===== src/rtl/dmem_arbiter.sv =====
// dmem_arbiter: two-port data memory arbiter; define DMEM_ARB_ROUND_ROBIN_EN for round-robin ties with MAX_BURST limit, else port 0 has fixed priority
module dmem_arbiter #(
  parameter int unsigned MAX_BURST = 4
) (
  input  logic        clk,
  input  logic        reset,
  input  logic        req0,
  input  logic        we0,
  input  logic [31:0] addr0,
  input  logic [31:0] wdata0,
  output logic        gnt0,
  output logic        rvalid0,
  output logic [31:0] rdata0,
  input  logic        req1,
  input  logic        we1,
  input  logic [31:0] addr1,
  input  logic [31:0] wdata1,
  output logic        gnt1,
  output logic        rvalid1,
  output logic [31:0] rdata1,
  output logic        mem_we,
  output logic [31:0] mem_addr,
  output logic [31:0] mem_wdata,
  input  logic [31:0] mem_rdata
);
  typedef enum logic [1:0] {NONE, P0, P1} owner_t;
  owner_t      owner_q, owner_d;
  logic [3:0]  cnt_q, cnt_d;
  logic        rvalid0_q, rvalid0_d, rvalid1_q, rvalid1_d;
  logic [31:0] rdata0_q, rdata0_d, rdata1_q, rdata1_d;
  logic        sel0, sel1;
`ifdef DMEM_ARB_ROUND_ROBIN_EN
  logic        last_q, last_d;
  logic        at_limit;
  assign at_limit = cnt_q >= 4'(MAX_BURST);
  // Contested cycles: owner keeps the port until its burst is spent; from idle the port not served last wins
  always_comb begin
    sel0 = req0 && (!req1 || (owner_q == P0 ? !at_limit : owner_q == P1 ? at_limit : last_q));
    sel1 = req1 && !sel0;
  end
  assign last_d = gnt1 ? 1'b1 : gnt0 ? 1'b0 : last_q;
  // Last-served pointer (1 = port 1); its reset value makes port 0 win the first tie
  always_ff @(posedge clk or posedge reset) begin
    if (reset) last_q <= 1'b1;
    else       last_q <= last_d;
  end
`else
  // Port 0 wins every conflict and pre-empts port 1
  always_comb begin
    sel0 = req0;
    sel1 = req1 && !req0;
  end
`endif
  assign gnt0 = sel0 && !reset;
  assign gnt1 = sel1 && !reset;
  // Memory request muxed from the granted port, all zero when nobody holds the grant
  always_comb begin
    mem_we    = gnt0 ? we0 : gnt1 ? we1 : 1'b0;
    mem_addr  = gnt0 ? addr0 : gnt1 ? addr1 : '0;
    mem_wdata = gnt0 ? wdata0 : gnt1 ? wdata1 : '0;
  end
  // Next owner, burst count (wraps to 1 past MAX_BURST) and read capture
  always_comb begin
    owner_d   = gnt0 ? P0 : gnt1 ? P1 : NONE;
    cnt_d     = !(gnt0 || gnt1) ? 4'd0 :
                (owner_d == owner_q && cnt_q < 4'(MAX_BURST)) ? cnt_q + 4'd1 : 4'd1;
    rvalid0_d = gnt0 && !we0;
    rvalid1_d = gnt1 && !we1;
    rdata0_d  = rvalid0_d ? mem_rdata : rdata0_q;
    rdata1_d  = rvalid1_d ? mem_rdata : rdata1_q;
  end
  // Arbiter state and registered read responses; reset also cancels any pending rvalid
  always_ff @(posedge clk or posedge reset) begin
    if (reset) begin
      owner_q   <= NONE;
      cnt_q     <= 4'd0;
      rvalid0_q <= 1'b0;
      rvalid1_q <= 1'b0;
      rdata0_q  <= '0;
      rdata1_q  <= '0;
    end else begin
      owner_q   <= owner_d;
      cnt_q     <= cnt_d;
      rvalid0_q <= rvalid0_d;
      rvalid1_q <= rvalid1_d;
      rdata0_q  <= rdata0_d;
      rdata1_q  <= rdata1_d;
    end
  end
  assign rvalid0 = rvalid0_q;
  assign rvalid1 = rvalid1_q;
  assign rdata0  = rdata0_q;
  assign rdata1  = rdata1_q;
endmodule

===== config.mk =====
export PLATFORM = asap7
export DESIGN_NAME = dmem_arbiter
export DESIGN_NICKNAME = d
export VERILOG_FILES = /design/src/rtl/dmem_arbiter.sv
export SDC_FILE = /design/constraint.sdc
export NUM_CORES = 1
export LEC_CHECK = 0
export ABC_CLOCK_PERIOD_IN_PS = 257
export BUFFER_PORTS_ARGS = -buffer_cell BUFx2_ASAP7_75t_R
export CORE_MARGIN = 1
export CORE_UTILIZATION = 47
export CORNER = BC
export CTS_BUF_LIST = BUFx2_ASAP7_75t_R BUFx4_ASAP7_75t_R BUFx8_ASAP7_75t_R
export DETAILED_ROUTE_END_ITERATION = 16
export PLACE_DENSITY_LB_ADDON = 0.3
export SYNTH_ARGS = -nofsm -noshare
export SYNTH_HDL_FRONTEND = slang
export SYNTH_SLANG_ARGS = --single-unit

===== constraint.sdc =====
# times in ps, capacitances in fF
create_clock -name clk -period 257 [get_ports clk]
set_input_delay 38.55 -clock clk [delete_from_list [all_inputs] [get_ports clk]]
set_output_delay 38.55 -clock clk [all_outputs]
set_load 5 [all_outputs]

Word level (Yosys, flattened, before mapping)
Cells that the tools add are included.
- $mul: 0
- eq/ne operators: 0
- multiplexer cells: 6
- $add $sub $neg: 0
- reduce and logical (&&, ||, !) cells: 9
- shift-type cells: 0
- bitwise gates (word level): 0
- divide/modulo/power cells: 0
- $lt $le $gt $ge: 0
- operators by type and width (cell ; number):
    32-bit two-way mux ; 4
    1-bit logical AND ; 5
    1-bit logical NOT ; 4
    1-bit two-way mux ; 2
- RAM bits: 0
- input bits: 166
- memories kept: 0
- latch bits: 0
- bits in read-only memories: 0
- register bits after elaboration: 66

Depth between registers and ports, before layout
Gate-level depths: netlist of run 1.
- depth after elaboration: 5
- gate-level depth with buffers: 5

Worst setup path before layout of run 1
Ideal clock, no wire load.
- path kind: input port to output port
- start: input port reset
- end: output port mem_wdata[22]
- stages: 4
- data arrival time: 193.5 ps
- setup slack: 25.0 ps
- buffers on the path: 2
- path through: INVx2 > BUFx3 > BUFx2 > OA21x2
- cells in the longest elaborated chain, start to end: 4
- elaborated cells between the ends (all ways): 5
- classes of those cells: mux (2); reduce/logical (3)
- RTL lines (element ; RTL line ; source):
    start: declaration ; 6 ; input logic reset,
    1-bit logical NOT (no line) (*) ; - ;
    1-bit logical AND ; 55 ; assign gnt1 = sel1 && !reset;
    32-bit two-way mux ; 60 ; mem_wdata = gnt0 ? wdata0 : gnt1 ? wdata1 : '0;
    32-bit two-way mux (*) ; 60 ;
    end: declaration ; 23 ; output logic [31:0] mem_wdata,
Mark *: on every way between the ends. The rest lies on a longest branch, timed or not.

Final worst setup path of run 1
- start: input port reset
- end: output port mem_wdata[25]
Same word-level chain as after synthesis.

==> Flow_metrics.wiki, run 1 <==
{| class="wikitable"
! Metric !! Value
|-
| Outcome || complete, no violations
|-
| Warnings from Yosys || 1
|-
| Kind of cell with the highest combined delay on the critical path || buffers and inverters
|-
| Net count of the finished layout || about 1000
|-
| Register area || around 25 um^2
|-
| Final setup violating endpoints || 0
|-
| FFs w/ async S/R, synth || 1.00
|-
| Worst path setup slack after routing || between 20 and 30 ps
|-
| Die outline area || 186 um^2
|-
| Skew-Pair Late Insertion Delay || approximately 45 ps
|-
| Root buffer cell || BUFx4
|-
| IR Drop Worst-Case VDD || a little under 0.006 V
|-
| Library cell contributing the largest single delay on the critical path || BUFx6f
|-
| Seq/Total Area, Yosys || 0.392
|-
| Min Tclk post-route || around 230 ps
|-
| Die X || 13.7 um
|-
| CP most frequent cell || BUFx2
|-
| Count of fill cells added during filler insertion || roughly 750
|-
| Height of the die || approximately 14 um
|-
| Cells after DPL || between 900 and 1000
|-
| Detailed-router iteration count before antenna repair || 4
|-
| Worst Setup End Kind || output port
|-
| Post-synthesis instance area || roughly 64 um^2
|-
| H-tree depth || 3
|-
| Top cells by area, synth || DFFASRHQNx1 39%, OA21x2 21%, OR4x1 10%
|-
| Critical path cell sequence || BUFx2 > INVx2 > BUFx6f > OA21x2 > BUFx2
|-
| Vias in the first global route || ~5900
|-
| Critical Path Max Stage Delay || between 30 and 40 ps
|-
| Number of port buffers || 298
|-
| Worst slew pin tran || between 100 and 150 ps
|-
| Num Clock Sinks || 66
|-
| Number of core rows || 42
|-
| Post-CTS sizing || 0
|-
| Wire length of the first global-routing pass || between 3000 and 4000 um
|-
| TritonCTS clock tree || done
|-
| Average footprint of a synthesized cell || 0.123 um^2
|-
| Total of flip-flops plus latches after synthesis || 66
|-
| Startpoint-to-endpoint class of the critical path || input port to output port
|-
| Count of routing violations after the opening detailed-route iteration || 110
|-
| Maximum number of pins on one net before global-route repair || 69
|-
| Number of cells produced by synthesis || a little over 500
|-
| Number of distinct library cell variants in the gate-level netlist after synthesis || 17
|-
| Pwr Density || 14700 mW/mm^2
|-
| Tcrit/Tclk final || 0.888
|-
| Routed wire length || 2040 um
|-
| Number of post-CTS setup repair buffers || 0
|-
| Area used by multi-input combinational logic || 31.6 um^2
|-
| Vias per Instance || just under 7
|-
| Initial Util || 0.485
|-
| Critical Path Source Type || input port
|-
| Total grt overflow || 0
|-
| Setup TNS || 0 ps
|-
| Launch point of the worst reg-to-reg path || rdata1[16]
|-
| Crit path buffers/inverters || 4
|-
| Number of endpoints with negative hold slack in the final report || 0
|-
| CTS clock-pin slew for the worst setup and hold paths || between 15 and 20 ps
|-
| Clock buffer depth || 2
|-
| Wire length per cell after detailed routing || between 2 and 2.5 um
|-
| Largest driver fanout on the critical path || 59
|-
| Timing startpoint of the critical path || reset
|-
| Max transition margin || 0.650
|-
| Final slew viol count || 0
|-
| Synth top cells by count || 129 x OA21x2, 69 x INVx1, 66 x AND2x2, 66 x DFFASRHQNx1, 65 x AND3x1
|-
| Count of pins on the block boundary || between 200 and 300
|-
| Non-Filler Instances || 943
|-
| Number of clock buffers inserted by TritonCTS || 9
|-
| Fmax achieved || 4.38 GHz
|-
| Critical Path RT || about 220 ps
|-
| Number of buffers added to fix hold violations after cts || 0
|-
| Worst slack at placement || between 30 and 40 ps
|-
| Remaining number of nets flagged by the antenna check after routing || 0
|-
| Setup repair after global routing missed its margin || false
|-
| Max cap viols || 0
|-
| Worst min-delay path class || input port to flop
|-
| Synth area leader || DFFASRHQNx1
|-
| Antenna diode count || 0
|-
| Primary FF master, synth || DFFASRHQNx1
|-
| DRC || 0
|-
| HPWL after DPL || approximately 1600 um
|-
| Global router's overall resource usage || 0.129
|-
| Leakage power figure || approximately 50 nW
|-
| Arrival time of data at the critical path endpoint || between 150 and 200 ps
|-
| Routability-driven placement congestion ratio || 0.617
|-
| Detailed-route via count || between 6000 and 7000
|-
| Area share of the largest cell type after synthesis || 0.392
|-
| Core Region || roughly 130 um^2
|-
| Layout cell share with drive strength beyond 1 || 0.615
|-
| Startpoint of the tightest hold check path || mem_rdata[9]
|-
| Area Overhead vs Synth || 40.5%
|-
| Setup clock skew after layout || 0 ps
|-
| Total power of the final layout || ~1.3 mW
|-
| Most used standard cell by instance count after synthesis || OA21x2
|}
worst reg2reg max path, delay by kind of cell, from the launching register on:
family / cells / stage delay [ps]
flops: 1 / 40
compound gates: 1 / 18
buf+inv: 1 / 12
routing by layer:
metal / part of all wire / vias to the layer above / GRT usage / wire length (um)
M7: 0 / - / 0 / 0
M6: 0 / 0 / 0 / 0
M5: 0.064 / 0 / 0.0507 / 131
M4: 0.18 / 154 / 0.0558 / 360
M3: 0.44 / 704 / 0.248 / 906
M2: 0.31 / 3335 / 0.279 / 639
M1: - / 2365 / - / -
final timing paths:
kind / endpoint / slack (ps) / cells past startpoint
setup / recovery: mem_wdata[25] / 29 / 5
hold / removal: rdata1[9] / 24 / 3
setup reg to reg: rdata1[16] / 175 / 2
hold reg to reg: rdata0[31] / 49 / 2
max in group asynchronous: rdata0[24] / 156 / 3
min in group asynchronous: rdata0[31] / 50 / 3
through the flow:
step / hold slack [ps] / cell area, um^2 / util
after floorplan: 57.5 / 66.7 / -
after global placement: 48.9 / 88.4 / 0.671
after detailed placement: 49.0 / 88.4 / 0.671
after CTS: 23.3 / 89.7 / 0.682
after global routing: 22.1 / 89.7 / 0.682
final: 24.0 / 89.7 / 0.682
sequential cells by signal (all words and copies together), names as in the netlist:
name,count
rdata0,32
rvalid1,1
rvalid0,1
rdata1,32
cell families after synthesis:
| kind of cell | count (synthesis) | share of synthesized area |
|---|---|---|
| compound gates | 129 | 0.206 |
| buf+inv | 123 | 0.113 |
| flops | 66 | 0.392 |
| other cells | 1 | 0.000685 |
| simple gates | 199 | 0.288 |
power breakdown:
group          switching [mW]  internal, mW
sequential             0.0220         0.442
combinational           0.353         0.266
clock                   0.133         0.103
layout make-up:
type	count	share of cell area
Clock buffer	12	0.0127
Clock inverter	3	0.00227
Inverter	71	0.0351
Multi-Input combinational cell	328	0.352
Sequential cell	66	0.279
Tap cell	84	0.0273
Tie cell	66	0.0322
Timing Repair Buffer	313	0.260
placed cells by master (no fill, tap or decap):
cell type	synthesis	routed
INVx1	69	69
AND4x2	1	1
AND3x1	65	65
BUFx3	9	10
TIEHIx1	1	66
INVx3	1	3
OR2x2	1	1
NOR2x1	1	1
DFFASRHQNx1	66	66
OA21x2	129	129
BUFx4	0	9
BUFx2	40	301
OR4x1	64	64
AND3x2	1	1
INVx2	1	2
AND2x2	66	66
BUFx6f	1	5
Power figures use the tool's default switching activity.
==> inputs of run 2 (changes only) <==
- ABC_AREA: not set -> 1
- CORE_UTILIZATION: 47 -> 46
==> Flow_metrics.wiki, run 2 <==
{| class="wikitable"
! Metric !! Value
|-
| Maximum number of pins on one net before global-route repair || 53 (-23%)
|-
| Max cap viols || 0 (unchanged)
|-
| Worst slew pin tran || 125 ps (+12.7 ps)
|-
| Largest driver fanout on the critical path || 37 (-37%)
|-
| Detailed-route via count || 5951 (-9.3%)
|-
| Seq/Total Area, Yosys || 0.408 (+0.0156)
|-
| Tcrit/Tclk final || 0.853 (-0.0348)
|-
| FFs w/ async S/R, synth || 1.00 (unchanged)
|-
| Post-synthesis instance area || 61.4 um^2 (-3.8%)
|-
| Wire length per cell after detailed routing || 1.99 um (-8.1%)
|-
| Layout cell share with drive strength beyond 1 || 0.388 (-0.227)
|-
| Arrival time of data at the critical path endpoint || 181 ps (-9 ps)
|-
| Pwr Density || 14700 mW/mm^2 (+0.28%)
|-
| Leading cell type in the layout, fill and taps excluded || BUFx2
|-
| Total grt overflow || 0 (unchanged)
|-
| Top cells by area, synth || DFFASRHQNx1 41%, AND3x1 9.3%, AO21x1 9.3%
|-
| Net count of the finished layout || 1021 (unchanged)
|-
| Most used standard cell by instance count after synthesis || INVx1
|-
| Height of the die || 13.6 um (-0.75%)
|-
| Count of pins on the block boundary || 299 (unchanged)
|-
| Total power of the final layout || 1.30 mW (-1.7%)
|-
| Commonest non-fill, non-tap cells in the layout || 301 x BUFx2, 103 x INVx1, 66 x DFFASRHQNx1, 66 x TIEHIx1
|-
| Synth top cells by count || 103 x INVx1, 66 x DFFASRHQNx1, 65 x AND3x1, 65 x AO21x1, 65 x NOR2x1
|-
| Synth area leader || DFFASRHQNx1
|-
| Number of buffers added to fix hold violations after cts || 0 (unchanged)
|-
| Wire length of the first global-routing pass || 2810 um (-6.7%)
|-
| Min Tclk post-route || 219 ps (-8.94 ps)
|-
| Setup clock skew after layout || 0 ps (unchanged)
|-
| Post-CTS sizing || 0 (unchanged)
|-
| Detailed-router iteration count before antenna repair || 5 (+1)
|-
| Initial Util || 0.471 (-0.0142)
|-
| Remaining number of nets flagged by the antenna check after routing || 0 (unchanged)
|-
| Max transition margin || 0.610 (-0.0397)
|-
| Core Region || 130 um^2 (-0.93%)
|-
| Num Clock Sinks || 66 (unchanged)
|-
| Area Overhead vs Synth || 43.2%
|-
| CTS clock-pin slew for the worst setup and hold paths || 16 ps (about the same)
|-
| Critical Path Source Type || input port
|-
| Final slew viol count || 0 (unchanged)
|-
| M2 GRT Util || 0.232 (-0.0470)
|-
| Clock buffer depth || 2 (unchanged)
|-
| Warnings from Yosys || 1 (unchanged)
|-
| Number of endpoints with negative hold slack in the final report || 0 (unchanged)
|-
| Number of port buffers || 298 (unchanged)
|-
| Final setup violating endpoints || 0 (unchanged)
|-
| Outcome || complete, no violations
|-
| Number of distinct library cell variants in the gate-level netlist after synthesis || 19 (+2)
|-
| Number of core rows || 42 (unchanged)
|-
| Fmax achieved || 4.56 GHz (+4.1%)
|-
| H-tree depth || 3 (unchanged)
|-
| Die X || 13.6 um (-0.75%)
|-
| Count of fill cells added during filler insertion || 706 (-6.0%)
|-
| Global router's overall resource usage || 0.122 (-0.00655)
|-
| Routability-driven placement congestion ratio || 0.641 (+3.8%)
|-
| Worst Setup End Kind || output port
|-
| Setup TNS || 0 ps (unchanged)
|-
| Primary FF master, synth || DFFASRHQNx1
|-
| Average footprint of a synthesized cell || 0.122 um^2 (-1.2%)
|-
| Vias in the first global route || 5673 (-4.6%)
|-
| Top Usage Layer GRT || M3
|-
| Routed wire length || 1870 um (-8.1%)
|-
| Count of routing violations after the opening detailed-route iteration || 154 (+40%)
|-
| Die outline area || 184 um^2 (-1.5%)
|-
| Startpoint-to-endpoint class of the critical path || input port to output port
|-
| Area share of the largest cell type after synthesis || 0.408 (+0.0156)
|-
| Root buffer cell || BUFx4
|-
| Number of clock buffers inserted by TritonCTS || 9 (unchanged)
|-
| Setup repair after global routing missed its margin || false
|-
| M3 track utilization from global routing || 0.249 (+0.000836)
|-
| M4 layer usage reported by global route || 0.0559 (+0.000100)
|-
| Critical Path RT || 218 ps (about the same)
|-
| DRC || 0 (unchanged)
|-
| Worst min-delay path class || input port to flop
|-
| Total of flip-flops plus latches after synthesis || 66 (unchanged)
|-
| HPWL after DPL || 1550 um (-1.9%)
|-
| Leakage power figure || 43.5 nW (-13%)
|-
| TritonCTS clock tree || done
|-
| Vias per Instance || 6.31 (-9.3%)
|-
| Number of post-CTS setup repair buffers || 0 (unchanged)
|-
| Skew-Pair Late Insertion Delay || 46 ps (about the same)
|-
| IR Drop Worst-Case VDD || 0.00486 V (-16%)
|-
| Antenna diode count || 0 (unchanged)
|-
| Number of cells produced by synthesis || 504 (-2.7%)
|}
==> run 2: kinds of logic after synthesis <==
| group | share of synthesized area |
|---|---|
| other | 0.000712 |
| DFF | 0.408 |
| buffers and inverters | 0.133 |
| and+or+nand+nor | 0.245 |
| AOI/OAI and AO/OA | 0.214 |
==> run 2: path summary, 6_finish.rpt <==
kind,depth (start not counted),start,slack (ps),to
max,5,req0,38,mem_wdata[30]
min,3,mem_rdata[17],5,rdata0[17]
max reg2reg,3,rdata1[0],170,rdata1[0]
min reg2reg,3,rdata1[17],49,rdata1[17]
max in group asynchronous,4,reset,157,rdata0[6]
min in group asynchronous,2,reset,14,rdata1[0]
==> run 2: area by class of cell <==
| cell class | instances | area (um^2) | share of cell area |
|---|---|---|---|
| flip-flops and latches | 66 | 25.0 | 0.285 |
| tie cells | 66 | 2.89 | 0.0328 |
| clock buffers | 12 | 1.14 | 0.0129 |
| well taps | 84 | 2.45 | 0.0279 |
| clock inverters | 3 | 0.204 | 0.00232 |
| repair buffers | 312 | 23.4 | 0.266 |
| multi-input cells | 295 | 28.2 | 0.321 |
| inverters | 105 | 4.62 | 0.0526 |
==> run 2: critical path: stages <==
cell	delay (ps)
BUFx2	30
NOR3x2	23
BUFx6f	24
AO21x1	24
BUFx2	20
==> run 2: power breakdown <==
part	internal, mW	switching (mW)	leakage (nW)
combinational	0.226	0.392	34.8
clock	0.103	0.133	0.946
sequential	0.421	0.0214	7.75
==> run 2: routing by layer <==
metal  vias up  wire length (um)
M1        2201                 -
M2        3007               553
M3         562               867
M4         179               285
M5           2               167
M6           0                 0
M7           -                 0
==> run 2: per-stage QoR <==
step | cell area (um^2) | util | hold slack, ps | worst slack (ps) | std cells
after floorplan | 64.2 | - | 39.2 | 37.3 | 569
after global placement | 86.6 | 0.664 | 47.8 | 45.3 | 928
after detailed placement | 86.6 | 0.664 | 48.2 | 42.1 | 928
after CTS | 87.9 | 0.674 | 3.10 | 42.3 | 943
after global routing | 87.9 | 0.674 | 2.25 | 35.2 | 943
final | 87.9 | 0.674 | 4.56 | 37.8 | 943
